File: config.mk
export PLATFORM = asap7
export DESIGN_NAME = pmem_burst_adapter
export DESIGN_NICKNAME = d
export VERILOG_FILES = /design/src/rtl/pmem_burst_adapter.sv
export SDC_FILE = /design/constraint.sdc
export NUM_CORES = 1
export LEC_CHECK = 0
export ABC_AREA = 1
export BUFFER_PORTS_ARGS = -buffer_cell BUFx2_ASAP7_75t_R
export CAP_MARGIN = 20
export CORE_UTILIZATION = 50
export CORNER = TC
export DETAILED_ROUTE_END_ITERATION = 8
export GPL_TIMING_DRIVEN = 0
export PLACE_DENSITY_LB_ADDON = 0.15
export SYNTH_ARGS = -nofsm -noshare
export SYNTH_HDL_FRONTEND = slang
export SYNTH_SLANG_ARGS = --single-unit
File: constraint.sdc
# times in ps, capacitances in fF
create_clock -name clk -period 378 [get_ports clk]
set_input_delay 113.4 -clock clk [delete_from_list [all_inputs] [get_ports clk]]
set_output_delay 113.4 -clock clk [all_outputs]
set_load 2 [all_outputs]
File: src/rtl/pmem_burst_adapter.sv
// rtl/pmem_burst_adapter.sv - 128-bit line to 4x32-bit beat burst adapter (optional PMEM_BURST_TIMEOUT_EN)
module pmem_burst_adapter #(
  parameter int TIMEOUT = 255
) (
  input  logic         clk,
  input  logic         rst,
  input  logic         pmem_read,
  input  logic         pmem_write,
  input  logic [15:0]  pmem_address,
  input  logic [127:0] pmem_wdata,
  output logic         pmem_resp,
  output logic [127:0] pmem_rdata,
  output logic         mem_read,
  output logic         mem_write,
  output logic [15:0]  mem_address,
  output logic [31:0]  mem_wdata,
  input  logic [31:0]  mem_rdata,
  input  logic         mem_resp
`ifdef PMEM_BURST_TIMEOUT_EN
  ,
  output logic         pmem_err
`endif
);

  typedef enum logic [1:0] {IDLE, RD_BURST, WR_BURST, DONE} state_t;

  state_t        state;
  logic [1:0]    beat;
  logic [1:0]    next_beat;
  logic [11:0]   line_addr;
  logic [127:0]  wline_q;
  logic [95:0]   rd_buf;

  // Byte offset within a line has no meaning here; the timeout depth is unused without the timer.
  logic          unused_offset;
  localparam int unused_timeout = TIMEOUT;
  assign unused_offset = ^pmem_address[3:0];

  assign next_beat = beat + 2'd1;

`ifdef PMEM_BURST_TIMEOUT_EN
  localparam int CW = (TIMEOUT > 1) ? $clog2(TIMEOUT + 1) : 1;
  logic [CW-1:0] wait_cnt;
`endif

  // Burst sequencer: latches the line request, walks beats 0..3, then pulses pmem_resp for one cycle.
  always_ff @(posedge clk) begin
    if (rst) begin
      state       <= IDLE;
      beat        <= 2'd0;
      line_addr   <= 12'd0;
      wline_q     <= 128'd0;
      rd_buf      <= 96'd0;
      pmem_resp   <= 1'b0;
      pmem_rdata  <= 128'd0;
      mem_read    <= 1'b0;
      mem_write   <= 1'b0;
      mem_address <= 16'd0;
      mem_wdata   <= 32'd0;
`ifdef PMEM_BURST_TIMEOUT_EN
      wait_cnt    <= '0;
      pmem_err    <= 1'b0;
`endif
    end else begin
      case (state)
        IDLE: begin
          beat <= 2'd0;
`ifdef PMEM_BURST_TIMEOUT_EN
          wait_cnt <= '0;
`endif
          // Read has priority when both requests are raised together.
          if (pmem_read) begin
            line_addr   <= pmem_address[15:4];
            mem_address <= {pmem_address[15:4], 4'b0000};
            mem_read    <= 1'b1;
            state       <= RD_BURST;
          end else if (pmem_write) begin
            line_addr   <= pmem_address[15:4];
            wline_q     <= pmem_wdata;
            mem_address <= {pmem_address[15:4], 4'b0000};
            mem_wdata   <= pmem_wdata[31:0];
            mem_write   <= 1'b1;
            state       <= WR_BURST;
          end
        end
        RD_BURST, WR_BURST: begin
          if (mem_resp) begin
`ifdef PMEM_BURST_TIMEOUT_EN
            wait_cnt <= '0;
`endif
            // Read beats gather into a side buffer; the visible line is replaced only when the
            // last beat lands, so an aborted read never leaves a half-updated line behind.
            if (state == RD_BURST) begin
              case (beat)
                2'd0:    rd_buf[31:0]  <= mem_rdata;
                2'd1:    rd_buf[63:32] <= mem_rdata;
                2'd2:    rd_buf[95:64] <= mem_rdata;
                default: pmem_rdata    <= {mem_rdata, rd_buf};
              endcase
            end
            if (beat == 2'd3) begin
              state     <= DONE;
              mem_read  <= 1'b0;
              mem_write <= 1'b0;
              pmem_resp <= 1'b1;
              beat      <= 2'd0;
            end else begin
              beat        <= next_beat;
              mem_address <= {line_addr, next_beat, 2'b00};
              mem_wdata   <= wline_q[{next_beat, 5'b00000} +: 32];
            end
          end
`ifdef PMEM_BURST_TIMEOUT_EN
          else if (wait_cnt == CW'(TIMEOUT - 1)) begin
            state     <= DONE;
            mem_read  <= 1'b0;
            mem_write <= 1'b0;
            pmem_resp <= 1'b1;
            pmem_err  <= 1'b1;
            beat      <= 2'd0;
          end else begin
            wait_cnt <= wait_cnt + CW'(1);
          end
`endif
        end
        DONE: begin
          pmem_resp <= 1'b0;
`ifdef PMEM_BURST_TIMEOUT_EN
          pmem_err  <= 1'b0;
`endif
          state     <= IDLE;
        end
        default: state <= IDLE;
      endcase
    end
  end

endmodule

File: asap7_excerpts/config.mk
# Some lines of asap7/config.mk
# The design's config.mk overrides what is set with ?=.
export DONT_USE_CELLS          = *x1p*_ASAP7* *xp*_ASAP7*
export DONT_USE_CELLS          += SDF* ICG*
export IO_PLACER_H             ?= M4
export IO_PLACER_V             ?= M5
export MIN_ROUTING_LAYER       ?= M2
export MIN_CLK_ROUTING_LAYER   ?= M4
export MAX_ROUTING_LAYER       ?= M7
File: asap7_excerpts/tech.lef
# Some lines of asap7/lef/asap7_tech_1x_201209.lef
LAYER M1
  TYPE ROUTING ;
  DIRECTION VERTICAL ;
  PITCH 0.036 ;
  WIDTH 0.018 ;
END M1
LAYER M2
  TYPE ROUTING ;
  DIRECTION HORIZONTAL ;
  WIDTH 0.018 ;
  PITCH 0.045 0.036 ;
END M2
LAYER M3
  TYPE ROUTING ;
  DIRECTION VERTICAL ;
  PITCH 0.036 ;
  WIDTH 0.018 ;
END M3
LAYER M4
  TYPE ROUTING ;
  DIRECTION HORIZONTAL ;
  PITCH 0.048 ;
  WIDTH 0.024 ;
END M4
LAYER M5
  TYPE ROUTING ;
  DIRECTION VERTICAL ;
  PITCH 0.048 ;
  WIDTH 0.024 ;
END M5
LAYER M6
  TYPE ROUTING ;
  DIRECTION HORIZONTAL ;
  PITCH 0.064 ;
  WIDTH 0.032 ;
END M6
LAYER M7
  TYPE ROUTING ;
  DIRECTION VERTICAL ;
  PITCH 0.064 ;
  WIDTH 0.032 ;
  TYPE ROUTING ;
  DIRECTION VERTICAL ;
END M7
# Some lines of asap7/lef/asap7sc7p5t_28_R_1x_220121a.lef
SITE asap7sc7p5t
  CLASS CORE ;
  SIZE 0.054 BY 0.270 ;
END asap7sc7p5t
File: asap7_excerpts/setRC.tcl
# Some lines of asap7/setRC.tcl
# Resistance in kohm and capacitance in fF, per um of wire. Final timing uses extracted values instead.
set_layer_rc -layer M2 -resistance 4.62311E-02 -capacitance 1.84542E-01
set_layer_rc -layer M3 -resistance 3.63251E-02 -capacitance 1.53955E-01
set_layer_rc -layer M4 -resistance 2.03083E-02 -capacitance 1.89434E-01
set_layer_rc -layer M5 -resistance 1.93005E-02 -capacitance 1.71593E-01
set_layer_rc -layer M6 -resistance 1.18619E-02 -capacitance 1.76146E-01
set_layer_rc -layer M7 -resistance 1.25311E-02 -capacitance 1.47030E-01
set_wire_rc -signal -resistance 3.23151E-02 -capacitance 1.73323E-01
set_wire_rc -clock -resistance 5.13971E-02 -capacitance 1.44549E-01
File: asap7_excerpts/cells.lib
/* An excerpt, not the whole library; the values are those that the flow read. It holds, for a
   selection of cell families, the type with the most total area after synthesis (run 1). It also
   covers part of the worst setup path after layout (run 1). Delay tables are given for some arcs of
   that path. Of an arc's conditions, only those that set its delay on the path are kept. Further
   tables are examples, with their first few index points only. All files have the units and
   conditions of the first. Everything else is left out. */
/* asap7/lib/NLDM/asap7sc7p5t_AO_RVT_TT_nldm_211120.lib.gz */
library (asap7sc7p5t_AO_RVT_TT_nldm_211120) {
  delay_model : table_lookup;
  capacitive_load_unit (1,ff);
  leakage_power_unit : "1pW";
  time_unit : "1ps";
  voltage_unit : "1V";
  nom_temperature : 25;
  nom_voltage : 0.7;
  operating_conditions (PVT_0P7V_25C) {
    process : 1;
    temperature : 25;
    voltage : 0.7;
  }
  lu_table_template (delay_template_7x7_x1) {
    variable_1 : input_net_transition;
    variable_2 : total_output_net_capacitance;
  }
  power_lut_template (power_template_7x7_x1) {
    variable_1 : input_transition_time;
    variable_2 : total_output_net_capacitance;
  }
  cell (AOI21x1_ASAP7_75t_R) {
    area : 0.11664;
    leakage_power () {
      value : 126.959;
    }
    pin (Y) {
      direction : output;
      function : "(!A1 * !B) + (!A2 * !B)";
      timing () {
        related_pin : "A2";
        timing_sense : negative_unate;
        timing_type : combinational;
        cell_fall (delay_template_7x7_x1) {
          index_1 ("5, 10, 20, 40, 80, 160, 320");
          index_2 ("0.36, 0.72, 1.44, 2.88, 5.76, 11.52, 23.04");
          values ( \
            "6.73673, 7.811, 9.91174, 14.0489, 22.2616, 38.611, 71.2848", \
            "7.90629, 9.02455, 11.1392, 15.2868, 23.5011, 39.8788, 72.515", \
            "9.68339, 10.9649, 13.3614, 17.7008, 25.9404, 42.3269, 74.9015", \
            "12.2613, 13.8808, 16.7794, 21.8327, 30.7354, 47.1422, 79.8268", \
            "15.6422, 17.7701, 21.5903, 27.9274, 38.5339, 56.5924, 89.5696", \
            "19.6547, 22.5813, 27.8031, 36.315, 50.07, 71.9554, 108.557", \
            "24.397, 28.3656, 35.4219, 46.8271, 65.4933, 93.9671, 138.275" \
          );
        }
      }
      internal_power () {
        related_pin : "B";
        when : "(!A1 * !A2)";
        rise_power (power_template_7x7_x1) {
          index_1 ("5, 10, 20");
          index_2 ("0.36, 0.72, 1.44");
          values ( \
            "0.253657, 0.257604, 0.26242", \
            "0.247912, 0.252821, 0.257262", \
            "0.24765, 0.247589, 0.24913" \
          );
        }
      }
    }
    pin (A1) {
      direction : input;
      capacitance : 1.11252;
    }
    pin (A2) {
      direction : input;
      capacitance : 0.963289;
    }
    pin (B) {
      direction : input;
      capacitance : 1.13437;
    }
  }
}
/* asap7/lib/NLDM/asap7sc7p5t_OA_RVT_TT_nldm_211120.lib.gz */
library (asap7sc7p5t_OA_RVT_TT_nldm_211120) {
  lu_table_template (delay_template_7x7_x1) {
    variable_1 : input_net_transition;
    variable_2 : total_output_net_capacitance;
  }
  cell (OA21x2_ASAP7_75t_R) {
    area : 0.10206;
    leakage_power () {
      value : 177.822;
    }
    pin (Y) {
      direction : output;
      function : "(A1 * B) + (A2 * B)";
    }
    pin (A1) {
      direction : input;
      capacitance : 0.554684;
    }
    pin (A2) {
      direction : input;
      capacitance : 0.584891;
    }
    pin (B) {
      direction : input;
      capacitance : 0.572654;
    }
  }
  cell (OAI21x1_ASAP7_75t_R) {
    area : 0.11664;
    pin (Y) {
      direction : output;
      function : "(!A1 * !A2) + (!B)";
      timing () {
        related_pin : "B";
        timing_sense : negative_unate;
        timing_type : combinational;
        when : "(!A1 * A2)";
        cell_rise (delay_template_7x7_x1) {
          index_1 ("5, 10, 20, 40, 80, 160, 320");
          index_2 ("0.72, 1.44, 2.88, 5.76, 11.52, 23.04, 46.08");
          values ( \
            "5.88369, 7.38164, 10.3578, 16.1743, 27.6714, 50.6539, 96.2304", \
            "7.60253, 9.22537, 12.1412, 17.976, 29.5605, 52.441, 97.9558", \
            "10.0604, 12.2765, 15.8883, 21.7398, 33.3176, 56.1454, 101.611", \
            "13.3827, 16.5399, 21.5145, 29.0774, 40.9278, 63.4128, 109.339", \
            "17.9001, 22.2885, 29.1687, 39.7426, 55.1024, 79.0053, 123.973", \
            "23.9921, 30.0369, 39.4875, 54.3169, 75.889, 107.361, 154.853", \
            "32.6278, 40.5544, 53.4187, 73.6242, 103.975, 147.918, 211.22" \
          );
        }
      }
    }
    pin (A1) {
      direction : input;
      capacitance : 1.1124;
    }
    pin (A2) {
      direction : input;
      capacitance : 0.952497;
    }
    pin (B) {
      direction : input;
      capacitance : 1.25069;
    }
  }
}
/* asap7/lib/NLDM/asap7sc7p5t_SEQ_RVT_TT_nldm_220123.lib */
library (asap7sc7p5t_SEQ_RVT_TT_nldm_220123) {
  power_lut_template (passive_power_template_7x1) {
    variable_1 : input_transition_time;
  }
  cell (DFFHQNx1_ASAP7_75t_R) {
    area : 0.2916;
    leakage_power () {
      value : 229.737;
    }
    pin (QN) {
      direction : output;
      function : "IQN";
    }
    pin (CLK) {
      direction : input;
      capacitance : 0.474736;
      internal_power () {
        when : "(!D * !QN)";
        fall_power (passive_power_template_7x1) {
          index_1 ("5, 10, 20");
          values ( \
            "0.573837, 0.570405, 0.564506" \
          );
        }
      }
    }
    pin (D) {
      direction : input;
      capacitance : 0.558822;
    }
    ff (IQN,IQNN) {
      clocked_on : "CLK";
      next_state : "!D";
    }
  }
}
/* asap7/lib/NLDM/asap7sc7p5t_SIMPLE_RVT_TT_nldm_211120.lib.gz */
library (asap7sc7p5t_SIMPLE_RVT_TT_nldm_211120) {
  lu_table_template (delay_template_7x7_x1) {
    variable_1 : input_net_transition;
    variable_2 : total_output_net_capacitance;
  }
  cell (NAND2x1_ASAP7_75t_R) {
    area : 0.08748;
    leakage_power () {
      value : 91.2355;
    }
    pin (Y) {
      direction : output;
      function : "(!A) + (!B)";
    }
    pin (A) {
      direction : input;
      capacitance : 0.990183;
    }
    pin (B) {
      direction : input;
      capacitance : 0.990331;
    }
  }
  cell (NAND2x2_ASAP7_75t_R) {
    area : 0.1458;
    pin (Y) {
      direction : output;
      function : "(!A) + (!B)";
      timing () {
        related_pin : "B";
        timing_sense : negative_unate;
        timing_type : combinational;
        cell_rise (delay_template_7x7_x1) {
          index_1 ("5, 10, 20, 40, 80, 160, 320");
          index_2 ("1.44, 2.88, 5.76, 11.52, 23.04, 46.08, 92.16");
          values ( \
            "8.55846, 11.6375, 17.5814, 29.141, 52.0179, 97.6616, 188.907", \
            "10.295, 13.3457, 19.2224, 30.8196, 53.7091, 99.3381, 190.594", \
            "13.4508, 16.9193, 22.8014, 34.3481, 57.3793, 103.087, 194.19", \
            "17.9853, 22.6464, 30.0821, 42.0118, 64.8345, 110.384, 201.503", \
            "24.4276, 30.8978, 40.9095, 56.0028, 79.8764, 125.16, 216.191", \
            "33.6499, 42.5444, 56.2274, 77.4247, 108.551, 155.981, 247.081", \
            "47.8284, 59.1631, 78.1231, 107.036, 149.713, 212.42, 307.624" \
          );
        }
      }
    }
    pin (A) {
      direction : input;
      capacitance : 1.92205;
    }
    pin (B) {
      direction : input;
      capacitance : 2.03952;
    }
  }
}
# After elaboration in Yosys (flattened, before gate mapping)
# Cells that the tools add are included.
word_totals:
  reg_bits: 419
  word_cells: 80
  out_inout_bits: 179
  inputBits: 181
classes:
  shift: 1
  eq_ne: 13
  n_reduce_logical: 20
  muxes: 30
  add_sub_neg: 1
  bitwise_logic: 2
ops:
  columns: ["cell", "count"]
  rows:
  - ["$mux 32", 4]
  - ["$shiftx 128x8->32", 1]
  - ["$mux 16", 4]
  - ["$pmux 32 s2", 1]
  - ["$pmux 16 s2", 1]
  - ["$mux 12", 2]
  - ["$reduce_and 4->1", 6]
  - ["$mux 2", 6]
  - ["$ne 2x2->1 const B", 6]
  - ["$reduce_and 5->1", 2]
  - ["$reduce_and 3->1", 3]
  - ["$eq 2x2->1 const B", 4]
  - ["$mux 1", 7]
  - ["$pmux 1 s2", 3]
  - ["$pmux 2 s3", 1]
  - ["$reduce_bool 2->1", 3]
  - ["$eq 2x1->1 const B", 2]
  - ["$logic_not 2->1", 2]
  - ["$pmux 2 s2", 1]
  - ["$reduce_and 2->1", 2]
  - ["$ne 3x3->1 const B", 1]
  - ["$reduce_or 3->1", 1]
  - ["$add 2x1->2 const B", 1]
  - ["$not 1->1", 2]
  - ["$reduce_or 2->1", 1]

# Logic depth before layout (Yosys ltp)
# Gate-level depths: netlist (run 1).
depth:
  word_depth: 5
  mapped_depth: 9
  depth_no_buf: 7

# Least setup slack after synthesis (run 1)
# OpenSTA, ideal clock, no wires.
synth_timing:
  path_kind: "input to register"
  from: "in pmem_write"
  to: "reg mem_wdata[10]"
  t_arrival_ps: 265.6
  required_ps: 356.5
  path_buffers: 2
  setup_time_ps: 21.5
  cell_stages: 8
  path_slack_ps: 90.9
  cell_sequence: "INVx1 NOR2x1 NAND2x2 BUFx2 BUFx3 AOI21x1 OAI21x1 AOI21x1"
synth_via:
  elab_chain_cells: 2
synth_lines:
  columns: ["item", "line_no", "text"]
  rows:
  - ["start: declaration", "8", "input logic pmem_write,"]
  - ["$ne 2x2->1 (no line)", null, null]
  - ["$reduce_and 5->1 (no line)", null, null]
  - ["end signal: assignment", "81", "mem_wdata <= pmem_wdata[31:0];"]
  - ["end signal: assignment", "110", "mem_wdata <= wline_q[{next_beat, 5'b00000} +: 32];"]
  - ["end: declaration", "16", "output logic [31:0] mem_wdata,"]
# Every way passes these cells.
# A chain may end at the register's enable or synchronous reset.

# Worst setup path after layout (run 1)
layout_timing:
  from: "reg state[1]"
  to: "reg mem_wdata[10]"
layout_via:
  elab_chain_cells: 4
  elab_cells_between_ends: 11
  classes_between: "6 x eq/ne; 1 x mux; 4 x reduce/logical"
layout_lines:
  columns: ["item", "line_no", "text"]
  rows:
  - ["start: declaration", "27", "state_t state;"]
  - ["start signal: assignment", "49", "state <= IDLE;"]
  - ["start signal: assignment", "76", "state <= RD_BURST;"]
  - ["start signal: assignment", "83", "state <= WR_BURST;"]
  - ["$eq 2x1->1 or $eq 2x2->1 (tied branches)", "65", "case (state)"]
  - ["$reduce_or 2->1", "65", null]
  - ["$ne 2x2->1 (no line) or $reduce_bool 2->1 (tied branches)", null, null]
  - ["$reduce_and 5->1 (no line)", null, null]
# Parallel ways exist; a longest one is shown, timed or not.

# The excerpt's cells in the synthesized netlist (run 1)
synth_cell_usage:
  columns: ["cell", "count", "area_um2"]
  rows:
  - ["DFFHQNx1", 417, 121.597]
  - ["AOI21x1", 322, 37.558]
  - ["OA21x2", 225, 22.964]
  - ["NAND2x1", 216, 18.896]
  - ["OAI21x1", 74, 8.631]
  - ["NAND2x2", 4, 0.583]
  - ["types not in the excerpt (18)", 857, 69.547]
  - ["total", 2115, 279.776]

# Cell delays on the worst setup path of the routed design (run 1)
# With extracted wires. A load is pins plus wire; the timer also models wire resistance, so a delay can differ from the table's value at that load.
layout_path_start:
  path_kind: "register to register"
  launch_clk_at_ps: 91.7
layout_path_arcs:
  columns: ["cell", "pins", "edges", "wire_delay_in_ps", "input_slew_ps", "load_fF", "cell_delay_ps"]
  rows:
  - ["DFFHQNx1", "CLK -> QN", "rise -> fall", 0.0, 16.8, 4.35, 69.0]
  - ["NAND2x2", "A -> Y", "fall -> rise", 0.4, 46.4, 10.23, 42.5]
  - ["INVx2", "A -> Y", "rise -> fall", 0.6, 59.2, 5.56, 27.4]
  - ["NAND2x2", "B -> Y", "fall -> rise", 0.5, 32.7, 7.72, 30.6]
  - ["BUFx2", "A -> Y", "rise -> rise", 1.4, 43.4, 9.52, 44.2]
  - ["BUFx3", "A -> Y", "rise -> rise", 3.2, 49.3, 11.96, 41.6]
  - ["AOI21x1", "A1 -> Y", "rise -> fall", 2.2, 42.1, 1.40, 19.5]
  - ["OAI21x1", "B -> Y", "fall -> rise", 0.1, 21.4, 1.15, 11.6]
  - ["AOI21x1", "A2 -> Y", "rise -> fall", 0.1, 21.3, 0.79, 11.4]
layout_capture:
  t_arrival_ps: 398.1
  required_ps: 459.3
  path_slack_ps: 61.2

==> flow_summary.toml, run 1 <==
[cts]
clk_pin_slew_worst_paths_ps = 20
cts_setup_buffers = 0
cts.sinks = 417
clk_latency_ps = 97
cts_resized = 0
hold_buffers = 0
tritoncts = "done"
clockRootBuffer = "BUFx8"
h-tree-depth = 1
clock_path_buffers = 3
numCtsBuffers = 23

[yosys]
ys_seq_area_share_pct = 43.5
syn-cell-area_um2 = 280
synthCells = 2115
ys_seq_elements = 417
ys_warn_count = 1
synth.distinct_cells = 24
syn_area_per_cell_um2 = 0.132

[final_layout]
area_growth_pct = 14.5
stdcell_count = 2683
drive_above_1_share_pct = 38.1
n_antenna_cell = 0
fin_area_um2 = 320
nNetsFinal = 2674

[timing]
fin_skew_ps = 11.7
tightest_slew_ps = 83.9
period_needed_ps = 317
rsz0062_at_grt = "no"
max_freq_ghz = 3.16
setup_viol = 0
finalHoldViolCount = 0
drv_slew = 0
setup_tns_ps = 0
max-slew-margin-rel_pct = 73.8
period_share_pct = 83.8

[drt]
ant_nets = 0
drtPass1Iterations = 4
vias_per_cell = 7.17
drt_iter0_markers = 237
routed_wl_mm = 6.69
route.detailed.drc = 0
via_count = 19200
wl_per_cell_um = 2.49

[floorplanning]
start_util_pct = 50.5
coreArea_um2 = 554
num_rows = 87
io-pin-count = 360
die_area_um2 = 658
dieHeight_um = 25.7
dieWidth_um = 25.7

[worst_setup_path]
crit_arrival_ps = 398
regToRegSetupSlack_ps = 61
end_kind = "flip-flop"
crit_start = "state[1]"
startpoint_type = "flip-flop"
r2r_cells = 8
worstPathRequired_ps = 459
r2r_end = "mem_wdata[10]"
endpoint = "mem_wdata[10]"
path_max_fanout = 10
timing.rr.start = "state[1]"
crit_type = "flip-flop to flip-flop"

[global_route]
grt_max_degree = 25
grt_pass1_vias = 18000
grt_pass1_wl_mm = 10.1
grtUsageTotal_pct = 12.0
grt.overflow.total = 0

[placement]
hpwl_mm = 5.47
placed_area_um2 = 311
dp_cells = 2642
place_congestion = 0.600
port-buffer-count = 352

[hold_path]
min_path_type = "primary input to flip-flop"
hold_path_depth = 2

[power_and_ir_drop]
powerDensity_mw_per_mm2 = 10300
ir_worst_vdd_mv = 3.98
leakage_nw = 290

[status]
run_status = "finished, final reports clean"

[flow_run]
maxCapViolations = 0
## stage by stage
stage	hold slack (ps)	util (%)	power [mW]	worst slack, ps
6_report	46.2	57.8	3.31	61.2
3_3_place_gp	51.7	56.0	2.37	33.6
2_1_floorplan	50.2	-	2.21	90.9
5_1_grt	40.2	57.8	3.39	46.2
3_5_place_dp	52.3	56.0	2.38	32.8
4_1_cts	42.2	57.8	3.32	61.7
## final cells by class
cell class / instances / area [µm²]
plain buffers: 172 / 13.6
clock buffers: 36 / 9.42
clock inverters: 5 / 0.365
fillers: 2895 / 234
inverters: 322 / 14.2
multi-input cells: 1203 / 130
flip-flops and latches: 417 / 122
well taps: 174 / 5.07
tie cells: 2 / 0.0875
repair buffers: 352 / 25.7
## cell usage after synthesis
cell type  instances  area share, %
DFFHQNx1         417             43
AOI22x1            1          0.052
BUFx4f             3           0.13
XOR2x2             1          0.057
INVx3              1          0.026
AO21x1             7           0.22
BUFx2            122            3.2
TIELOx1            1          0.016
NOR2x1           103            3.2
OA211x2          140            5.8
BUFx6f             2           0.10
INVx2              3          0.063
AND3x1             3          0.094
NAND2x2            4           0.21
AOI21x1          322             13
NAND2x1          216            6.8
BUFx3             42            1.3
NOR3x1            81            4.6
OR3x1              9           0.28
OA21x2           225            8.2
INVx1            318            5.0
AND2x2            17           0.53
OAI21x1           74            3.1
BUFx5              3           0.13
## where the power goes
group / switching (mW) / internal [mW]
clock network: 0.453 / 0.525
logic: 0.484 / 0.304
registers: 0.0681 / 1.47
## flip-flops by register name (all words and copies together), names as in the netlist
register,cells
line_addr,12
mem_address,14
state,2
mem_write,1
mem_wdata,32
mem_read,1
pmem_rdata,128
beat,2
rd_buf,96
pmem_resp,1
wline_q,128
## cell usage in the layout, fill, tap and decap left out
cell type  instances
BUFx2            478
DFFHQNx1         417
AOI21x1          322
INVx1            318
OA21x2           225
NAND2x1          216
OA211x2          140
NOR2x1           103
NOR3x1            81
OAI21x1           74
BUFx3             42
BUFx16f           20
AND2x2            17
OR3x1              9
BUFx4f             7
AO21x1             7
INVx3              6
NAND2x2            4
AND3x1             3
BUFx5              3
INVx2              3
BUFx8              3
BUFx24             3
BUFx6f             2
TIELOx1            2
BUFx10             2
XOR2x2             1
AOI22x1            1
## routing by layer
layer | track usage (%) | wire length (µm)
M4 | 2.98 | 556
M5 | 3.57 | 305
M2 | 25.5 | 2410
M6 | 0 | 0
M7 | 0 | 0
M3 | 26.1 | 3420
## worst min path at each step
stage	from	to	slack, ps
after detailed placement	mem_read	mem_read	52
after global placement	mem_read	mem_read	52
after floorplan	mem_read	mem_read	50
final	pmem_wdata[81]	wline_q[81]	46
after global routing	pmem_wdata[82]	wline_q[82]	40
after CTS	pmem_wdata[114]	wline_q[114]	42
## critical path, cell delays in order, from the launching register on
cell	delay [ps]
DFFHQNx1	69
NAND2x2	42
INVx2	27
NAND2x2	31
BUFx2	44
BUFx3	42
AOI21x1	19
OAI21x1	12
AOI21x1	11
## kinds of logic (layout without fill, tap and decap cells)
kind of cell    Yosys count  after routing  share of synthesized area (%)
other cells               1              2                         0.0156
flops                   417            417                           43.5
buf+inv                 494            887                           9.91
compound gates          769            769                           30.8
xor+xnor                  1              1                         0.0573
simple gates            433            433                           15.7
Power figures use the tool's default switching activity.
==> inputs of run 2 (changes only) <==
==> constraint.sdc (replaced) <==
# times in ps, capacitances in fF
create_clock -name clk -period 310 [get_ports clk]
set_input_delay 93 -clock clk [delete_from_list [all_inputs] [get_ports clk]]
set_output_delay 93 -clock clk [all_outputs]
set_load 2 [all_outputs]
==> run 2 against run 1 <==
Clock skew up 0.27 ps. Sequential power up 22%. Largest cell class unchanged. Clock power increased by 22%.
==> flow_summary.toml, run 2 (synthesized netlist as in run 1, its figures left out) <==
[drt]
vias_per_cell = 7.22
route.detailed.drc = 0
drtPass1Iterations = 5
via_count = 19400
ant_nets = 0
wl_per_cell_um = 2.50
drt_iter0_markers = 239
routed_wl_mm = 6.71

[power_and_ir_drop]
finalPower_mw = 4.04
ir_worst_vdd_mv = 4.85
powerDensity_mw_per_mm2 = 12600
leakage_nw = 291

[global_route]
m4_usage_pct = 2.98
grt_max_degree = 25
grt.overflow.total = 0
grt_pass1_vias = 18000
grt_pass1_wl_mm = 10.1
grt-busiest-layer = "M3"
m2_usage_pct = 25.6
m3_usage_pct = 26.1
grtUsageTotal_pct = 12.0

[timing]
setup_viol = 0
max-slew-margin-rel_pct = 74.4
tightest_slew_ps = 81.9
period_share_pct = 95.8
rsz0062_at_grt = "no"
max_freq_ghz = 3.37
drv_slew = 0
finalHoldViolCount = 0
fin_skew_ps = 12.0
holdWs_ps = 25.5
layout_setup_ws_ps = 13.0
period_needed_ps = 297

[hold_path]
min_delay_worst_endpoint = "wline_q[81]"
min_path_type = "primary input to flip-flop"
min_from = "pmem_wdata[81]"
hold_path_depth = 2

[floorplanning]
coreArea_um2 = 554
start_util_pct = 50.5
dieHeight_um = 25.7
dieWidth_um = 25.7
io-pin-count = 360
die_area_um2 = 658
num_rows = 87

[placement]
place_congestion = 0.600
placed_area_um2 = 311
dp_cells = 2642
pre_cts_slack_ps = -14.8
hpwl_mm = 5.47
port-buffer-count = 352

[cts]
tritoncts = "done"
cts.sinks = 417
h-tree-depth = 1
clockRootBuffer = "BUFx8"
clk_pin_slew_worst_paths_ps = 20
clock_path_buffers = 3
clk_latency_ps = 97
numCtsBuffers = 23

[final_layout]
area_growth_pct = 14.6
reg.largest.list = "pmem_rdata: 128 flops, wline_q: 128 flops, rd_buf: 96 flops"
fin_area_um2 = 321
fillCellCount = 2894
nNetsFinal = 2676
drive_above_1_share_pct = 38.2
stdcell_count = 2685
n_antenna_cell = 0
final_cell_mix = "472 x BUFx2, 417 x DFFHQNx1, 322 x AOI21x1, 318 x INVx1, 225 x OA21x2"
final_common_cell = "BUFx2"

[worst_setup_path]
r2r_end = "pmem_rdata[54]"
cp_slowest_cell = "DFFHQNx1"
timing.rr.start = "state[0]"
max_stage_delay_ps = 69
cp_top_family = "buffers and inverters"
crit_path_cell_trace = "INVx1 -> AND3x1 -> AND2x2 -> BUFx2 -> BUFx2 -> AOI21x1 -> OA21x2"
regToRegSetupSlack_ps = 13
startpoint_type = "flip-flop"
crit_arrival_ps = 381
crit_type = "flip-flop to flip-flop"
worst_path_most_repeated_cell = "BUFx2"
path_max_fanout = 10
r2r_cells = 7
worstPathRequired_ps = 394
crit_buf_inv = 3
end_kind = "flip-flop"

[flow_run]
maxCapViolations = 0

[status]
run_status = "finished, final reports clean"
[run 2: how the worst max path moves through the flow]
stage                     slack (ps)        endpoint  startpoint  cells after the start
after floorplan                   35    mem_wdata[0]    state[1]                      7
after global placement           -14  pmem_rdata[60]    mem_resp                      7
after detailed placement         -15  pmem_rdata[60]    mem_resp                      7
after CTS                          1       rd_buf[6]     beat[0]                      8
after global routing             0.3  pmem_rdata[98]    state[0]                      7
final                             13  pmem_rdata[54]    state[0]                      7
[run 2: layout make-up]
| class | count | area (µm²) | area share (%) |
|---|---|---|---|
| Buffer | 172 | 13.7 | 4.26 |
| Clock inverter | 5 | 0.365 | 0.114 |
| Sequential cell | 417 | 122 | 37.9 |
| Tie cell | 2 | 0.0875 | 0.0273 |
| Tap cell | 174 | 5.07 | 1.58 |
| Inverter | 322 | 14.2 | 4.41 |
| Timing Repair Buffer | 354 | 25.8 | 8.06 |
| Multi-Input combinational cell | 1203 | 130 | 40.7 |
| Clock buffer | 36 | 9.42 | 2.94 |
[run 2: per-stage QoR]
| step | setup TNS [ps] | util, % |
|---|---|---|
| after detailed placement | -1502 | 56.0 |
| after CTS | 0 | 57.8 |
| after floorplan | 0 | - |
| after global routing | 0 | 57.9 |
| after global placement | -1062 | 56.0 |
| final | 0 | 57.9 |
[run 2: report_power, final]
part | leakage [nW] | switching [mW] | internal, mW | total, mW
combinational | 184 | 0.592 | 0.373 | 0.965
clock | 14.9 | 0.554 | 0.641 | 1.19
sequential | 92.4 | 0.0831 | 1.79 | 1.88
[run 2: metal layers]
| layer | vias up | routed length (µm) |
|---|---|---|
| M7 | - | 0 |
| M6 | 0 | 0 |
| M5 | 0 | 304 |
| M4 | 229 | 549 |
| M3 | 949 | 3440 |
| M2 | 10600 | 2420 |
| M1 | 7625 | - |
[run 2: timing repair]
action                     CTS  global route
setup endpoints to repair   23            54
setup buffers                2             0
hold buffers                 0             0
pin swaps                    3             0
gates resized for setup      0             8
==> inputs of run 3 (changes only) <==
==> constraint.sdc (replaced) <==
# times in ps, capacitances in fF
create_clock -name clk -period 310 [get_ports clk]
set_input_delay 15.5 -clock clk [delete_from_list [all_inputs] [get_ports clk]]
set_output_delay 15.5 -clock clk [all_outputs]
set_load 2 [all_outputs]
==> run 3 against run 2 <==
Core utilization grew 7.6 points. Cell count grew 21%. First-iteration DRC count fell by 4.2%. Via count rose by 16%. Sequential share of layout area decreased by 4.4 points. Total power increased by 4.4%. Clock-buffer cell count is the same. Largest power group unchanged. Wire length rose by 13%. Register-to-register slack got worse by 6 ps. Critical path depth up 1. Flip-flop and latch count is the same. Global-route usage up 1.3 points. Largest cell class unchanged.
==> flow_summary.toml, run 3 (synthesized netlist as in run 1, its figures left out) <==
[worst_setup_path]
cp_top_family = "buffers and inverters"
end_kind = "flip-flop"
worstPathRequired_ps = 397
r2r_cells = 8
crit_buf_inv = 4
crit_type = "flip-flop to flip-flop"
crit_path_cell_trace = "NAND2x2 -> INVx2 -> NAND2x2 -> BUFx3 -> BUFx3 -> NAND2x1 -> OA211x2 -> BUFx2"
crit_arrival_ps = 390
max_stage_delay_ps = 69
r2r_end = "wline_q[72]"
path_max_fanout = 10
startpoint_type = "flip-flop"
timing.rr.start = "state[0]"
regToRegSetupSlack_ps = 7
cp_slowest_cell = "DFFHQNx1"

[placement]
hpwl_mm = 5.47
port-buffer-count = 352
placed_area_um2 = 311
place_congestion = 0.600
dp_cells = 2642

[drt]
wl_per_cell_um = 2.32
drt-m2-wl_mm = 2.58
via_count = 22500
ant_nets = 0
wl_m4_um = 615
route.detailed.drc = 0
vias_per_cell = 6.91
drtPass1Iterations = 4
routed_wl_mm = 7.57
drt_iter0_markers = 229
m3_length_mm = 4.07

[final_layout]
stdcell_count = 3259
reg.largest.list = "pmem_rdata: 128 flops, wline_q: 128 flops, rd_buf: 96 flops"
final_common_cell = "BUFx2"
final_cell_mix = "1,046 x BUFx2, 417 x DFFHQNx1, 322 x AOI21x1, 318 x INVx1, 225 x OA21x2"
nNetsFinal = 3250
drive_above_1_share_pct = 49.7
area_growth_pct = 29.6
fin_area_um2 = 363
n_antenna_cell = 0

[cts]
cts.sinks = 417
numCtsBuffers = 23
clk_pin_slew_worst_paths_ps = 19
clk_latency_ps = 98
clockRootBuffer = "BUFx8"
h-tree-depth = 1
tritoncts = "done"
clock_path_buffers = 3

[timing]
max_freq_ghz = 3.30
rsz0062_at_grt = "no"
fin_skew_ps = 12.0
setup_tns_ps = 0
drv_slew = 0
setup_viol = 0
holdWs_ps = 0.980
finalHoldViolCount = 0
period_share_pct = 97.9
tightest_slew_ps = 86.0
max-slew-margin-rel_pct = 73.1
period_needed_ps = 303

[floorplanning]
dieWidth_um = 25.7
die_area_um2 = 658
coreArea_um2 = 554
io-pin-count = 360
start_util_pct = 50.5
dieHeight_um = 25.7
num_rows = 87

[hold_path]
min_path_type = "primary input to flip-flop"
hold_path_depth = 5
min_delay_worst_endpoint = "rd_buf[44]"
min_from = "mem_rdata[12]"

[power_and_ir_drop]
ir_worst_vdd_mv = 5.03
leakage_nw = 335
finalPower_mw = 4.21
powerDensity_mw_per_mm2 = 11600

[global_route]
grt_pass1_wl_mm = 11.4
grt_max_degree = 25
grtUsageTotal_pct = 13.4
grt_pass1_vias = 21000
grt.overflow.total = 0

[flow_run]
maxCapViolations = 0

[status]
run_status = "finished, final reports clean"
## run 3: cell count changes in the layout (fill, tap and decap cells not counted), sizes merged
cell  previous run  this run
BUF            562      1136
## run 3: through the flow
stage	worst slack, ps	util (%)
final	6.63	65.4
after global routing	0.338	65.4
after CTS	1.11	64.9
after detailed placement	-3.47	56.0
after global placement	1.94	56.0
after floorplan	34.5	-
## run 3: metal layers
layer | up-vias | track usage [%]
M1 | 8773 | -
M2 | 12200 | 27.6
M3 | 1271 | 30.6
M4 | 258 | 2.59
M5 | 2 | 3.51
M6 | 2 | 0
M7 | - | 0
## run 3: power by group
part | total, mW | switching (mW) | internal (mW) | leakage, nW
clock | 1.20 | 0.560 | 0.641 | 14.9
combinational | 1.13 | 0.644 | 0.489 | 228
sequential | 1.88 | 0.0854 | 1.79 | 92.4
## run 3: worst max path at each step
stage	start	to	slack (ps)	cells after the start
4_1_cts	beat[0]	rd_buf[6]	1	8
6_report	state[0]	wline_q[72]	7	8
2_1_floorplan	state[1]	mem_wdata[0]	35	7
3_3_place_gp	state[1]	mem_wdata[12]	2	7
3_5_place_dp	state[1]	wline_q[74]	-3	6
5_1_grt	state[0]	wline_q[72]	0.3	8
## run 3: cell type report
cell class | instances | area (µm²)
tap | 174 | 5.07
multi-input combinational | 1203 | 130
timing repair buffer | 928 | 67.7
inverter | 322 | 14.2
fill | 2670 | 192
clock inverter | 5 | 0.365
sequential | 417 | 122
tie | 2 | 0.0875
buffer | 172 | 13.7
clock buffer | 36 | 9.42
## run 3: worst register-to-register path, stage by stage, from the launching register on
cell      delay, ps
DFFHQNx1         69
NAND2x2          25
INVx2            19
NAND2x2          28
BUFx3            41
BUFx3            41
NAND2x1          17
OA211x2          37
BUFx2            21
## run 3: repair_timing
item,4_1_cts,5_1_grt
endpoints found under the setup margin,23,61
gates resized for setup,0,9
endpoints found under the hold margin,328,36
hold buffers,538,36
setup buffers,2,0
pin swaps,3,0
cloned,0,0
